**config.mk**
```make
export PLATFORM = asap7
export DESIGN_NAME = stereo_frame_sequencer
export DESIGN_NICKNAME = d
export VERILOG_FILES = /design/src/rtl/stereo_frame_sequencer.sv
export SDC_FILE = /design/constraint.sdc
export NUM_CORES = 1
export LEC_CHECK = 0
export BUFFER_PORTS_ARGS = -buffer_cell BUFx4_ASAP7_75t_R
export CELL_PAD_IN_SITES_DETAIL_PLACEMENT = 1
export CELL_PAD_IN_SITES_GLOBAL_PLACEMENT = 2
export CORE_MARGIN = 0.75
export CORE_UTILIZATION = 36
export CORNER = TC
export CTS_BUF_LIST = BUFx8_ASAP7_75t_R BUFx16f_ASAP7_75t_R
export DETAILED_ROUTE_END_ITERATION = 7
export PLACE_DENSITY_LB_ADDON = 0.1
export SYNTH_ARGS = -nofsm -noshare
export SYNTH_HDL_FRONTEND = slang
export SYNTH_SLANG_ARGS = --single-unit
```
**constraint.sdc**
```tcl
# times in ps, capacitances in fF
create_clock -name clk -period 430 [get_ports clk]
set_input_delay 86 -clock clk [delete_from_list [all_inputs] [get_ports clk]]
set_output_delay 86 -clock clk [all_outputs]
set_load 1 [all_outputs]
```
**src/rtl/stereo_frame_sequencer.sv**
```systemverilog
// Lockstep frame sequencer for NUM_CH camera channels: CAPTURE -> GRAY -> PROCESS -> DONE,
// with a per-phase watchdog, abort, continuous mode and a frame counter. Define SEQ_SKEW_MON_EN for max_skew.
module stereo_frame_sequencer #(
    parameter int unsigned NUM_CH  = 2,
    parameter int unsigned TIMEOUT = 2000000,
    parameter int unsigned TO_W    = 24,
    parameter int unsigned FCNT_W  = 16
) (
    input  logic              clk,
    input  logic              rst_n,
    input  logic              start,
    input  logic              abort,
    input  logic              cont_mode,
    input  logic [NUM_CH-1:0] ch_mask,
    input  logic [NUM_CH-1:0] rwm1_done,
    input  logic [NUM_CH-1:0] gs_done,
    input  logic [NUM_CH-1:0] rwm2_done,
    output logic [NUM_CH-1:0] camera_enable,
    output logic [NUM_CH-1:0] rwm1_enable,
    output logic              rw_1,
    output logic [NUM_CH-1:0] gs_enable,
    output logic [NUM_CH-1:0] rwm2_enable,
    output logic              rw_2,
    output logic              busy,
    output logic              frame_done,
    output logic              error,
    output logic [1:0]        err_phase,
    output logic [FCNT_W-1:0] frame_count
`ifdef SEQ_SKEW_MON_EN
    ,
    output logic [TO_W-1:0]   max_skew
`endif
);

    typedef enum logic [2:0] {S_IDLE, S_CAPTURE, S_GRAY, S_PROCESS, S_DONE, S_ERR} state_t;

    state_t            state_q, state_d;
    logic [NUM_CH-1:0] mask_q, mask_d;
    logic [NUM_CH-1:0] sticky_q, sticky_d;
    logic [TO_W-1:0]   wd_q, wd_d;
    logic [1:0]        err_phase_d;
    logic [NUM_CH-1:0] phase_done;
    logic              all_done;
    logic              timeout;
    logic              in_phase;

    always_comb begin
        case (state_q)
            S_CAPTURE: phase_done = rwm1_done;
            S_GRAY:    phase_done = gs_done;
            S_PROCESS: phase_done = rwm2_done;
            default:   phase_done = '0;
        endcase
    end

    assign in_phase = (state_q == S_CAPTURE) || (state_q == S_GRAY) || (state_q == S_PROCESS);
    assign all_done = &(sticky_q | phase_done | ~mask_q);
    assign timeout  = (wd_q == TO_W'(TIMEOUT - 1));

    always_comb begin
        state_d     = state_q;
        mask_d      = mask_q;
        sticky_d    = sticky_q;
        err_phase_d = err_phase;
        if (abort) begin
            state_d     = S_IDLE;
            sticky_d    = '0;
            err_phase_d = '0;
        end else begin
            case (state_q)
                S_IDLE: begin
                    if (start && (|ch_mask)) begin
                        state_d = S_CAPTURE;
                        mask_d  = ch_mask;
                    end
                end
                S_CAPTURE, S_GRAY, S_PROCESS: begin
                    // Completion is checked before the timeout so a last-cycle done still advances.
                    if (all_done) begin
                        sticky_d = '0;
                        state_d  = (state_q == S_CAPTURE) ? S_GRAY :
                                   (state_q == S_GRAY)    ? S_PROCESS : S_DONE;
                    end else if (timeout) begin
                        sticky_d    = '0;
                        state_d     = S_ERR;
                        err_phase_d = (state_q == S_CAPTURE) ? 2'd1 :
                                      (state_q == S_GRAY)    ? 2'd2 : 2'd3;
                    end else begin
                        sticky_d = sticky_q | (phase_done & mask_q);
                    end
                end
                S_DONE:  state_d = cont_mode ? S_CAPTURE : S_IDLE;
                default: state_d = state_q;
            endcase
        end
        wd_d = (in_phase && (state_d == state_q)) ? wd_q + 1'b1 : '0;
    end

    // Outputs are decoded from the next state so they change on the same edge as the state.
    always_ff @(posedge clk or negedge rst_n) begin
        if (!rst_n) begin
            state_q       <= S_IDLE;
            mask_q        <= '0;
            sticky_q      <= '0;
            wd_q          <= '0;
            camera_enable <= '0;
            rwm1_enable   <= '0;
            rw_1          <= 1'b0;
            gs_enable     <= '0;
            rwm2_enable   <= '0;
            rw_2          <= 1'b0;
            busy          <= 1'b0;
            frame_done    <= 1'b0;
            error         <= 1'b0;
            err_phase     <= '0;
            frame_count   <= '0;
        end else begin
            state_q       <= state_d;
            mask_q        <= mask_d;
            sticky_q      <= sticky_d;
            wd_q          <= wd_d;
            camera_enable <= (state_d == S_CAPTURE) ? mask_d : '0;
            rwm1_enable   <= ((state_d == S_CAPTURE) || (state_d == S_GRAY)) ? mask_d : '0;
            rw_1          <= (state_d == S_CAPTURE);
            gs_enable     <= (state_d == S_GRAY) ? mask_d : '0;
            rwm2_enable   <= ((state_d == S_GRAY) || (state_d == S_PROCESS)) ? mask_d : '0;
            rw_2          <= (state_d == S_GRAY);
            busy          <= (state_d == S_CAPTURE) || (state_d == S_GRAY) || (state_d == S_PROCESS);
            frame_done    <= (state_d == S_DONE);
            error         <= (state_d == S_ERR);
            err_phase     <= err_phase_d;
            if (state_d == S_DONE) frame_count <= frame_count + 1'b1;
        end
    end

`ifdef SEQ_SKEW_MON_EN
    logic [TO_W-1:0] skew_cnt_q, skew_cnt_d, max_skew_d, skew_now;

    // skew_cnt_q counts cycles since the first accumulated done bit of the current phase.
    always_comb begin
        skew_cnt_d = '0;
        max_skew_d = max_skew;
        skew_now   = (|sticky_q) ? skew_cnt_q + 1'b1 : '0;
        if (abort) begin
            max_skew_d = '0;
        end else if (in_phase) begin
            if (all_done) begin
                if (skew_now > max_skew) max_skew_d = skew_now;
            end else if (!timeout && (|sticky_q)) begin
                skew_cnt_d = skew_cnt_q + 1'b1;
            end
        end
    end

    always_ff @(posedge clk or negedge rst_n) begin
        if (!rst_n) begin
            skew_cnt_q <= '0;
            max_skew   <= '0;
        end else begin
            skew_cnt_q <= skew_cnt_d;
            max_skew   <= max_skew_d;
        end
    end
`endif

endmodule

```
## Yosys cells after proc, flatten, opt, wreduce, memory -nomap -nowiden

Index checks and enable logic that the tools add are counted.

| word-level totals | value |
|---|---|
| register bits after elaboration | 62 |
| input port bits | 13 |
| logic and storage cells | 75 |
| output and inout bits | 31 |

| cells by class | value |
|---|---|
| add/subtract/negate cells | 2 |
| reductions and logical operators | 14 |
| multiplexer cells | 27 |
| bitwise operators | 5 |
| equal/unequal tests | 12 |

Operators by type and width:

| kind | number |
|---|---|
| $mux W2 | 16 |
| $add A24 B1 Y24 const B | 1 |
| $eq A24 B21 Y1 const B | 1 |
| $mux W24 | 1 |
| $mux W3 | 6 |
| $add A16 B1 Y16 const B | 1 |
| $eq A3 B2 Y1 const B | 4 |
| $eq A3 B3 Y1 const B | 3 |
| $pmux W3 S3 | 1 |
| $eq A3 B1 Y1 const B | 2 |
| $or A2 B2 Y2 | 3 |
| $pmux W2 S3 | 1 |
| $logic_or A1 B1 Y1 | 5 |
| $reduce_bool A2 Y1 | 2 |
| $eq A3 B3 Y1 | 1 |
| $logic_not A3 Y1 | 1 |
| $reduce_and A3 Y1 | 1 |
| $reduce_or A3 Y1 | 1 |
| $and A2 B2 Y2 | 1 |
| $logic_and A1 B1 Y1 | 2 |
| $mux W1 | 2 |
| $ne A2 B2 Y1 const B | 1 |
| $not A2 Y2 | 1 |
| $reduce_and A2 Y1 | 1 |
| $reduce_or A2 Y1 | 1 |

## Logic depth before layout (Yosys ltp)

Gate-level depths: netlist (run 1).

| depth | value |
|---|---|
| depth after elaboration | 11 |
| gate-level depth with buffers | 12 |
| depth with buffers taken out | 9 |

## Worst setup path after synthesis (run 1)

No wires, ideal clock.

| path | value |
|---|---|
| path kind | reg-to-reg |
| from | register wd_q[0] |
| to | register wd_q[23] |
| period minus slack after synthesis | 444.0 ps |
| data required time | 408.3 ps |
| library setup time | 21.7 ps |
| cell stages (with the launch flop) | 10 |
| buffers on the path | 1 |
| path slack | -14.0 ps |
| data arrival time | 422.2 ps |
| cells stage by stage | DFFASRHQNx1 > OR5x1 > BUFx3 > OR4x2 > OR3x1 > OR3x1 > OR2x2 > OR3x1 > XOR2x2 > AND4x2 |

| on the way | value |
|---|---|
| word-level cells in the longest chain between the ends | 8 |
| elaborated cells between the ends (all ways) | 9 |
| those cells by class | add/sub: 1; eq/ne: 2; mux: 5; reduce/logical: 1 |

RTL lines:

| item | line | text |
|---|---|---|
| start: declaration | 40 | `logic [TO_W-1:0] wd_q, wd_d;` |
| start signal: assignment | 121 | `wd_q <= wd_d;` |
| $eq A24 B21 Y1 | 58 | `assign timeout = (wd_q == TO_W'(TIMEOUT - 1));` |
| $mux W3 | 83 | `end else if (timeout) begin` |
| $mux W3 | 79 | `if (all_done) begin` |
| $pmux W3 S3 | 70 | `case (state_q)` |
| $mux W3 | 65 | `if (abort) begin` |
| $eq A3 B3 Y1 | 96 | `wd_d = (in_phase && (state_d == state_q)) ? wd_q + 1'b1 : '0;` |
| $logic_and A1 B1 Y1 | 96 |  |
| $mux W24 * | 96 |  |
| via wd_d[23] | 40 |  |

The timed path passes the listed nets; every way through them passes the cells marked *.
A chain may end at the register's enable or synchronous reset.

## Worst setup path after layout (run 1)

| path | value |
|---|---|
| from | register wd_q[4] |
| to | register wd_q[23] |

The elaborated chain is that of the path after synthesis.

==> results.yml, run 1 <==
status:
  status: "finished clean"
global_routing:
  grt_pass1_wl_um: 1548
  grt_overflow: 0
  grt_pass1_vias: 3212
  grt_max_degree: 63
  grt_usage_pct: 7.453
floorplan:
  std_cell_rows: 42
  core-area_um2: 129.8
  ios: 44
  initial_utilization_pct: 36.66
  dieArea_um2: 168.9
  die_height_um: 13.00
  fp.dieW_um: 13.00
pwr:
  vdd_drop_max_v: 0.003054
  power_uw: 546.6
  p_leak_nw: 48.94
  power.density_nw_per_um2: 8766
hold_path:
  holdCritPathClass: "input pin to asynchronous set/reset pin"
drt:
  drt_iter0_markers: 35
  wire_per_inst_um: 1.746
  vias: 3281
  firstDrtPassIters: 4
  viasPerCell: 6.076
  route.detailed.drc: 0
  routed_wl_um: 943
  antenna_left: 0
setup_path:
  crit_type: "register to register"
  reg2reg_depth: 9
  r2r-start: "wd_q[4]$_DFF_PN0_"
  rrSetupSlack_ps: 10
  cp.arrival_ps: 455
  cp.required_ps: 466
  startpoint: "wd_q[4]$_DFF_PN0_"
  rr_endpoint: "wd_q[23]$_DFF_PN0_"
  startpoint_type: "register"
  end_kind: "register"
  crit_fanout: 5
cts:
  cts.path.max_buffers: 2
  cts_tree: "built"
  cts_root_buf: "BUFx8"
  clk_pin_slew_ps: 16
  clk_latency_ps: 54
  cts_made_buffers: 9
  htreeDepth: 3
  clock-sinks: 62
timing:
  fin_crit_ps: 419.7
  slew_violations: 0
  worst_slew_pin_slew_ps: 151.3
  post-route-period-util_pct: 97.60
  timing.setup.tns_ps: 0
  slew_headroom_pct: 52.71
  setup_ws_ps: 10.33
  grt_setup_unrepaired: "no"
  hold_violations: 0
  final-setup-viol-count: 0
  finClkSkew_ps: 3.155
  fmax_ghz: 2.383
place:
  preCtsSetupSlack_ps: -4.114
  placed_area_um2: 59.76
  dp_hpwl_um: 689
  portBuffers: 43
  placedCellCount: 523
  routabilityCongestion: 0.5018
synthesis:
  synthArstFlopShare_pct: 100.0
  synth_area_per_cell_um2: 0.1545
  synthTopCellsByCount: "DFFASRHQNx1 (62), INVx1 (50), OR3x1 (21)"
  ys_ff_latch: 62
  synth_most_common_cell: "DFFASRHQNx1"
  synth-simple-area-share_pct: 24.30
  synth_compound_area_share_pct: 10.39
  synth.largest_area_cell: "DFFASRHQNx1"
  synthXorXnorAreaFrac_pct: 8.211
  synthCells: 308
  synth_comb_area_leader: "simple AND/OR/NAND/NOR gates"
  synth_fa_ha_area_share_pct: 0
  synthDistinctLibCells: 39
  synth_area_leaders: "DFFASRHQNx1 (49%), INVx1 (4.6%), AND5x1 (4.4%), OR3x1 (3.9%), XNOR2x2 (3.7%)"
  syn_area_um2: 47.59
  synth_top_area_share_pct: 49.39
  synth_seq_area_share_pct: 49.39
  yosysWarnings: 1
  synthFlopType: "DFFASRHQNx1"
cells_and_area:
  stdcell_area_um2: 62.36
  fin_cells: 540
  drive_gt1_share_pct: 37.06
  syn2layout_area_growth_pct: 31.04
  diodes: 0
  n_fill_cell: 867
  fin_nets: 464
flow_run:
  maxCapViolations: 0
-- metal layers --
metal  GRT usage, %  vias up  part of all wire (%)  wire length, um
M7                0        -                     0                0
M6                0        0                     0                0
M5            2.461        0                   3.1               29
M4            2.886       35                   5.7               54
M3            14.69      118                    50              476
M2            16.60     1846                    41              382
M1                -     1282                     -                -
-- cells in the final DEF, fill, tap and decap left out, types with 2 or more instances in the layout --
cell	synthesis	routed
OAI21x1	11	11
INVx4	0	2
OA211x2	4	4
AOI21x1	3	3
OA21x2	3	3
XNOR2x1	4	4
AND4x2	9	9
AO221x1	3	2
AND5x1	18	18
NOR2x1	9	9
BUFx6f	2	5
AND2x2	14	14
OR3x1	21	21
OR2x2	6	6
AND4x1	6	6
BUFx4	0	43
OR5x1	5	5
XOR2x2	9	9
AND3x1	5	5
NAND2x1	9	9
BUFx3	4	38
OR4x1	6	6
AO21x1	9	9
INVx1	50	50
AO32x1	2	2
TIEHIx1	1	62
BUFx8	0	10
INVx3	2	3
DFFASRHQNx1	62	62
XNOR2x2	11	11
-- cells by family after synthesis --
| logic type | Yosys count |
|---|---|
| XOR/XNOR | 24 |
| flip-flops | 62 |
| other | 1 |
| AO/OA/AOI/OAI | 41 |
| buffers and inverters | 67 |
| AND/OR/NAND/NOR | 113 |
-- cell type report --
class | instances | area, um2 | area share, %
flip-flops and latches | 62 | 23.50 | 37.69
repair buffers | 86 | 8.442 | 13.54
clock buffers | 10 | 1.750 | 2.806
inverters | 52 | 2.333 | 3.741
tie cells | 62 | 2.712 | 4.349
well taps | 84 | 2.449 | 3.928
multi-input cells | 178 | 20.43 | 32.76
clock inverters | 6 | 0.7436 | 1.192
-- registers in the layout, summed over array words and instances (netlist names) --
register and cells:
camera_enable 2, gs_enable 2, rwm2_enable 2, mask_q 2, err_phase 2, busy 1, sticky_q 2, state_q 3
rw_1 1, wd_q 24, error 1, rwm1_enable 2, frame_done 1, rw_2 1, frame_count 16
-- where the power goes --
| group | internal, mW | switching (mW) | total (mW) |
|---|---|---|---|
| clock network | 0.0857 | 0.0741 | 0.160 |
| registers | 0.147 | 0.0163 | 0.163 |
| logic | 0.116 | 0.108 | 0.224 |
| total | 0.348 | 0.198 | 0.547 |
-- worst max-delay path by stage --
| stage | end | slack (ps) | cells after the start |
|---|---|---|---|
| 2_1_floorplan | wd_q[23]$_DFF_PN0_ | -2 | 9 |
| 3_3_place_gp | frame_count[15]$_DFFE_PN0P_ | 1 | 10 |
| 3_5_place_dp | frame_count[15]$_DFFE_PN0P_ | -4 | 10 |
| 4_1_cts | wd_q[23]$_DFF_PN0_ | 8 | 9 |
| 5_1_grt | frame_count[2]$_DFFE_PN0P_ | 0.4 | 10 |
| 6_report | wd_q[23]$_DFF_PN0_ | 10 | 9 |
-- critical path, cell delays in order (launching register included) --
cell and delay [ps]:
DFFASRHQNx1 66, OR5x1 66, BUFx6f 28, OR4x2 42
OR3x1 34, OR3x1 33, OR2x2 30, OR3x1 33
XOR2x2 35, AND4x2 34
-- what timing repair did --
action | in CTS | in global routing
setup endpoints to repair | 0 | 5
endpoints found under the hold margin | 0 | 0
gates resized for setup | 0 | 1
setup buffers | 0 | 1
hold buffers | 0 | 0
-- metrics by stage --
stage	utilization, %	hold WS (ps)
after global placement	46.04	65.54
after detailed placement	46.04	66.11
after global routing	48.03	59.00
after floorplan	-	64.84
after CTS	47.96	59.50
final	48.03	57.06
Power figures use the tool's default switching activity.
==> inputs of run 2 (changes only) <==
- ABC_AREA: unset -> 1
- CORE_UTILIZATION: 36 -> 37
==> run 2 against run 1 <==
Net effect: flip-flop and latch count is the same; combinational power fell by 30%; clock power decreased by 3%; sequential share of layout area down 2.6 points; synthesized cell count is 25% higher; final area is 7.6% higher; total power decreased by 19%; largest power group unchanged.
==> results.yml, run 2 <==
status:
  status: "finished clean"
cts:
  clk_latency_ps: 53
  clock-sinks: 62
  cts_made_buffers: 9
  post_cts_resized: 0
  clk_pin_slew_ps: 15
  cts_root_buf: "BUFx8"
  cts.path.max_buffers: 2
  htreeDepth: 3
  cts_tree: "built"
timing:
  worst_hold_slack_ps: 41.65
  fin_crit_ps: 411.3
  slew_violations: 0
  grt_setup_unrepaired: "no"
  fmax_ghz: 2.431
  worst_slew_pin_slew_ps: 218.3
  slew_headroom_pct: 31.79
  final-setup-viol-count: 0
  post-route-period-util_pct: 95.65
  finClkSkew_ps: 2.801
  hold_violations: 0
  timing.setup.tns_ps: 0
place:
  routabilityCongestion: 0.5094
  portBuffers: 43
  placedCellCount: 579
  dp_hpwl_um: 683.4
floorplan:
  dieArea_um2: 188.8
  core-area_um2: 148.3
  std_cell_rows: 45
  fp.dieW_um: 13.74
  initial_utilization_pct: 37.38
  ios: 44
  die_height_um: 13.74
global_routing:
  grt_usage_pct: 6.428
  grt_max_degree: 63
  grt_overflow: 0
  grt_pass1_vias: 3364
  grt_pass1_wl_um: 1563
synthesis:
  synth_area_leaders: "DFFASRHQNx1 (42%), XOR2x2 (7.5%), NAND2x1 (6.9%), NOR2x1 (6.2%), INVx1 (6.0%)"
  syn_area_um2: 55.43
  synth_fa_ha_area_share_pct: 0
  synth_area_per_cell_um2: 0.1436
  synthArstFlopShare_pct: 100.0
  synth_compound_area_share_pct: 9.968
  synth-simple-area-share_pct: 29.77
  synth.largest_area_cell: "DFFASRHQNx1"
  synth_most_common_cell: "INVx1"
  synthFlopType: "DFFASRHQNx1"
  synth_seq_area_share_pct: 42.40
  yosysWarnings: 1
  synthXorXnorAreaFrac_pct: 9.258
  synthTopCellsByCount: "INVx1 (76), DFFASRHQNx1 (62), NAND2x1 (44)"
  synth_comb_area_leader: "simple AND/OR/NAND/NOR gates"
  synth_top_area_share_pct: 42.40
  synthCells: 386
  ys_ff_latch: 62
  synthDistinctLibCells: 31
drt:
  wire_per_inst_um: 1.510
  viasPerCell: 5.423
  wl_m2_um: 373
  firstDrtPassIters: 3
  wl_m3_um: 457
  vias: 3232
  highest_layer: "M5"
  antenna_left: 0
  dr_wl_m4_um: 35
  route.detailed.drc: 0
  drt_iter0_markers: 47
  routed_wl_um: 900
pwr:
  p_comb_share_pct: 35.3
  p_leak_nw: 51.16
  switching_power_uw: 169.9
  switching_share_pct: 38.21
  p_seq_share_pct: 29.8
  power_uw: 444.6
  power.density_nw_per_um2: 6629
  pwr-share-clk_pct: 34.9
  power.internal_uw: 274.7
  vdd_drop_max_v: 0.001595
setup_path:
  startpoint_type: "register"
  reg2reg_depth: 14
  rr_endpoint: "wd_q[1]$_DFF_PN0_"
  crit_type: "register to register"
  critical_path.most_common_cell: "NAND2x2"
  cp_top_family: "simple AND/OR/NAND/NOR gates"
  end_kind: "register"
  cp_slowest_cell: "DFFASRHQNx1"
  r2r-start: "state_q[0]$_DFF_PN0_"
  rrSetupSlack_ps: 19
  crit_buf_inv: 3
  cp.arrival_ps: 445
  crit_chain: "INVx4, NAND2x2, NOR2x2, AOI21x1, NAND3x1, NAND2x2, AND2x2, INVx1, AOI21x1, NAND3x1, NAND2x1, NAND2x2, BUFx10, NOR2x1"
  slowest_delay_ps: 81
  cp.required_ps: 463
  crit_fanout: 24
cells_and_area:
  n_fill_cell: 972
  diodes: 0
  syn2layout_area_growth_pct: 20.99
  fin_cells: 596
  layout_common_cells: "INVx1 (77), DFFASRHQNx1 (62), TIEHIx1 (62)"
  drive_gt1_share_pct: 29.05
  final_common_cell: "INVx1"
  multi_input_area_um2: 27.16
  largest_reg_flops: 24
  largestRegisters: "wd_q: 24 flops, frame_count: 16 flops, state_q: 3 flops"
  largest-register: "wd_q"
  regArea_um2: 23.50
  fin_nets: 514
hold_path:
  holdCritPathClass: "input pin to asynchronous set/reset pin"
flow_run:
  maxCapViolations: 0
run 2: cell types whose count changed after synthesis, sizes merged, moves of 5 or more:
cell / before / now
OR3: 21 / 4
AND4: 15 / 3
XOR2: 9 / 26
BUF: 15 / 7
XNOR2: 15 / 6
OAI21: 11 / 24
AND5: 19 / 0
AOI21: 3 / 11
OR4: 7 / 2
NOR2: 9 / 61
NAND3: 1 / 10
INV: 52 / 79
NAND2: 9 / 49
run 2: cell families after synthesis:
group,after synthesis
flops,62
other cells,1
xor+xnor,32
simple gates,155
compound gates,50
buf+inv,86
run 2: how the worst max path moves through the flow:
stage	start	endpoint	slack [ps]	cells after the start
finish	state_q[0]$_DFF_PN0_	wd_q[1]$_DFF_PN0_	19	14
global route	state_q[0]$_DFF_PN0_	wd_q[1]$_DFF_PN0_	4	14
CTS	state_q[2]$_DFF_PN0_	frame_count[0]$_DFFE_PN0P_	13	11
detailed placement	state_q[2]$_DFF_PN0_	wd_q[1]$_DFF_PN0_	10	13
global placement	state_q[2]$_DFF_PN0_	wd_q[15]$_DFF_PN0_	21	13
floorplan	state_q[0]$_DFF_PN0_	wd_q[10]$_DFF_PN0_	41	14
run 2: power by group through the flow:
stage,clock [mW],combinational (mW),sequential (mW)
after global placement,0,0.156,0.136
after CTS,0.158,0.158,0.134
after floorplan,0,0.129,0.134
final,0.155,0.157,0.133
after global routing,0.165,0.166,0.133
after detailed placement,0,0.157,0.136
run 2: what timing repair did:
| action | CTS | global route |
|---|---|---|
| setup buffers | 0 | 1 |
| hold buffers | 0 | 0 |
| setup endpoints to repair | 0 | 8 |
run 2: metrics by stage:
| step | utilization (%) | instance area (um2) | worst slack [ps] |
|---|---|---|---|
| after floorplan | - | 58.10 | 40.77 |
| after detailed placement | 43.64 | 64.71 | 10.15 |
| after CTS | 45.13 | 66.92 | 13.48 |
| after global routing | 45.23 | 67.07 | 4.354 |
| final | 45.23 | 67.07 | 18.71 |
| after global placement | 43.64 | 64.71 | 20.55 |
run 2: area by class of cell:
type / count / share of cell area (%)
Tie cell: 62 / 4.043
Timing Repair Buffer: 50 / 7.891
Sequential cell: 62 / 35.04
Inverter: 79 / 5.304
Clock buffer: 11 / 2.870
Multi-Input combinational cell: 237 / 40.50
Tap cell: 90 / 3.913
Clock inverter: 5 / 0.4348
run 2: layer usage:
metal  up-vias  global-route usage (%)
M2        1776                   13.84
M5           0                   2.736
M3          82                   12.90
M6           0                       0
M4          43                   1.964
M7           -                       0
M1        1331                       -
run 2: worst register-to-register path: stages, from the launching register on:
cell and delay [ps]:
DFFASRHQNx1 81, INVx4 21, NAND2x2 24, NOR2x2 22
AOI21x1 21, NAND3x1 17, NAND2x2 32, AND2x2 33
INVx1 11, AOI21x1 21, NAND3x1 14, NAND2x1 20
NAND2x2 11, BUFx10 36, NOR2x1 27
==> inputs of run 3 (changes only) <==
- GPL_TIMING_DRIVEN: unset -> 0
- MAX_ROUTING_LAYER: unset -> M5
==> run 3 against run 2 <==
Net effect: final cell count is 0.34% higher; non-clock buffer count is 2 higher; core utilization is 0.30 points higher; wire length is 1.1% higher; critical path type unchanged; largest power group unchanged.
==> results.yml, run 3 (synthesis results as in run 2) <==
global_routing:
  grt_pass1_wl_um: 1558
  grt_pass1_vias: 3361
  grt_max_degree: 63
  grt_overflow: 0
  grt_usage_pct: 8.281
setup_path:
  crit_buf_inv: 2
  crit_fanout: 10
  end_kind: "register"
  cp.arrival_ps: 441
  cp_top_family: "simple AND/OR/NAND/NOR gates"
  crit_type: "register to register"
  cp.required_ps: 465
  cp_slowest_cell: "DFFASRHQNx1"
  crit_chain: "NOR2x1, NAND2x2, NOR2x1, NAND2x1, NOR2x1, NAND2x1, AND3x4, NOR2x2, INVx3, NAND2x1, AOI21x1, NAND2x2, BUFx12f, NOR2x2"
  slowest_delay_ps: 69
  startpoint_type: "register"
hold_path:
  holdCritPathClass: "input pin to asynchronous set/reset pin"
status:
  status: "finished clean"
cts:
  clk_latency_ps: 53
  cts-hold-fix-buffers: 0
  htreeDepth: 3
  cts_root_buf: "BUFx8"
  cts.path.max_buffers: 2
  cts_made_buffers: 9
  post-cts-setup-buffer-count: 2
  clock-sinks: 62
  cts_tree: "built"
  clk_pin_slew_ps: 16
  post_cts_resized: 0
drt:
  vias: 3302
  antenna_left: 0
  drt_iter0_markers: 48
  route.detailed.drc: 0
  dr_wl_m4_um: 28
  highest_layer: "M5"
  wl_m2_um: 392
  firstDrtPassIters: 2
  wl_m3_um: 456
  viasPerCell: 5.522
  routed_wl_um: 910
  wire_per_inst_um: 1.522
floorplan:
  fp.dieW_um: 13.74
  initial_utilization_pct: 37.38
  core-area_um2: 148.3
  std_cell_rows: 45
  ios: 44
  dieArea_um2: 188.8
  die_height_um: 13.74
pwr:
  vdd_drop_max_v: 0.001687
  power.density_nw_per_um2: 6627
  p_leak_nw: 52.30
timing:
  slew_violations: 0
  slew_headroom_pct: 50.87
  fin_crit_ps: 406.2
  hold_violations: 0
  grt_setup_unrepaired: "no"
  final-setup-viol-count: 0
  post-route-period-util_pct: 94.46
  timing.setup.tns_ps: 0
  worst_slew_pin_slew_ps: 157.2
  finClkSkew_ps: 3.228
  worst_hold_slack_ps: 55.43
  fmax_ghz: 2.462
place:
  portBuffers: 43
  dp_hpwl_um: 699.2
  routabilityCongestion: 0.5438
cells_and_area:
  largestRegisters: "wd_q: 24 flops, frame_count: 16 flops, state_q: 3 flops"
  syn2layout_area_growth_pct: 21.80
  diodes: 0
  fin_nets: 516
  largest_reg_flops: 24
  layout_common_cells: "INVx1 (76), DFFASRHQNx1 (62), TIEHIx1 (62)"
  largest-register: "wd_q"
  final_common_cell: "INVx1"
  drive_gt1_share_pct: 29.53
flow_run:
  maxCapViolations: 0
[run 3: worst paths after layout]
kind | cells after the start | endpoint | slack (ps) | from
setup / recovery | 14 | wd_q[9]$_DFF_PN0_ | 24 | wd_q[0]$_DFF_PN0_
hold / removal | 1 | sticky_q[0]$_DFFE_PN0P_ | 55 | rst_n
setup reg to reg | 14 | wd_q[9]$_DFF_PN0_ | 24 | wd_q[0]$_DFF_PN0_
hold reg to reg | 1 | sticky_q[1]$_DFFE_PN0P_ | 58 | sticky_q[1]$_DFFE_PN0P_
max in group asynchronous | 1 | wd_q[5]$_DFF_PN0_ | 329 | rst_n
min in group clk | 1 | sticky_q[1]$_DFFE_PN0P_ | 58 | sticky_q[1]$_DFFE_PN0P_
[run 3: stage by stage]
| step | utilization [%] | setup WS (ps) | cells | instance area [um2] | total power, mW |
|---|---|---|---|---|---|
| floorplan | - | 40.77 | 447 | 58.10 | 0.2630 |
| global placement | 43.91 | -0.0008049 | 580 | 65.11 | 0.2969 |
| detailed placement | 43.91 | 0.05276 | 580 | 65.11 | 0.2979 |
| CTS | 45.54 | 19.07 | 598 | 67.52 | 0.4542 |
| global route | 45.54 | 2.057 | 598 | 67.52 | 0.4675 |
| finish | 45.54 | 23.83 | 598 | 67.52 | 0.4475 |
[run 3: cell type report]
type / instances / area [um2]
fillers: 964 / 80.76
multi-input cells: 237 / 27.16
flip-flops and latches: 62 / 23.50
repair buffers: 45 / 4.622
inverters: 79 / 3.558
tie cells: 62 / 2.712
well taps: 90 / 2.624
clock buffers: 9 / 1.575
plain buffers: 7 / 1.166
clock inverters: 7 / 0.5978
[run 3: power breakdown]
| part | internal, mW | switching [mW] |
|---|---|---|
| Clock | 0.0786 | 0.0735 |
| Sequential | 0.122 | 0.00911 |
| Combinational | 0.0678 | 0.0963 |
| Total | 0.268 | 0.179 |
[run 3: worst register-to-register path, stage by stage (launching register included)]
cell         delay, ps
DFFASRHQNx1         69
NOR2x1              28
NAND2x2             26
NOR2x1              25
NAND2x1             22
NOR2x1              28
NAND2x1             25
AND3x4              32
NOR2x2              17
INVx3               13
NAND2x1             11
AOI21x1             19
NAND2x2             25
BUFx12f             32
NOR2x2              19
[run 3: routing by layer]
layer,track usage [%],vias to the layer above
M1,-,1335
M2,13.93,1846
M3,12.91,82
M4,1.505,39
M5,2.670,0
M6,-,0
M7,-,-
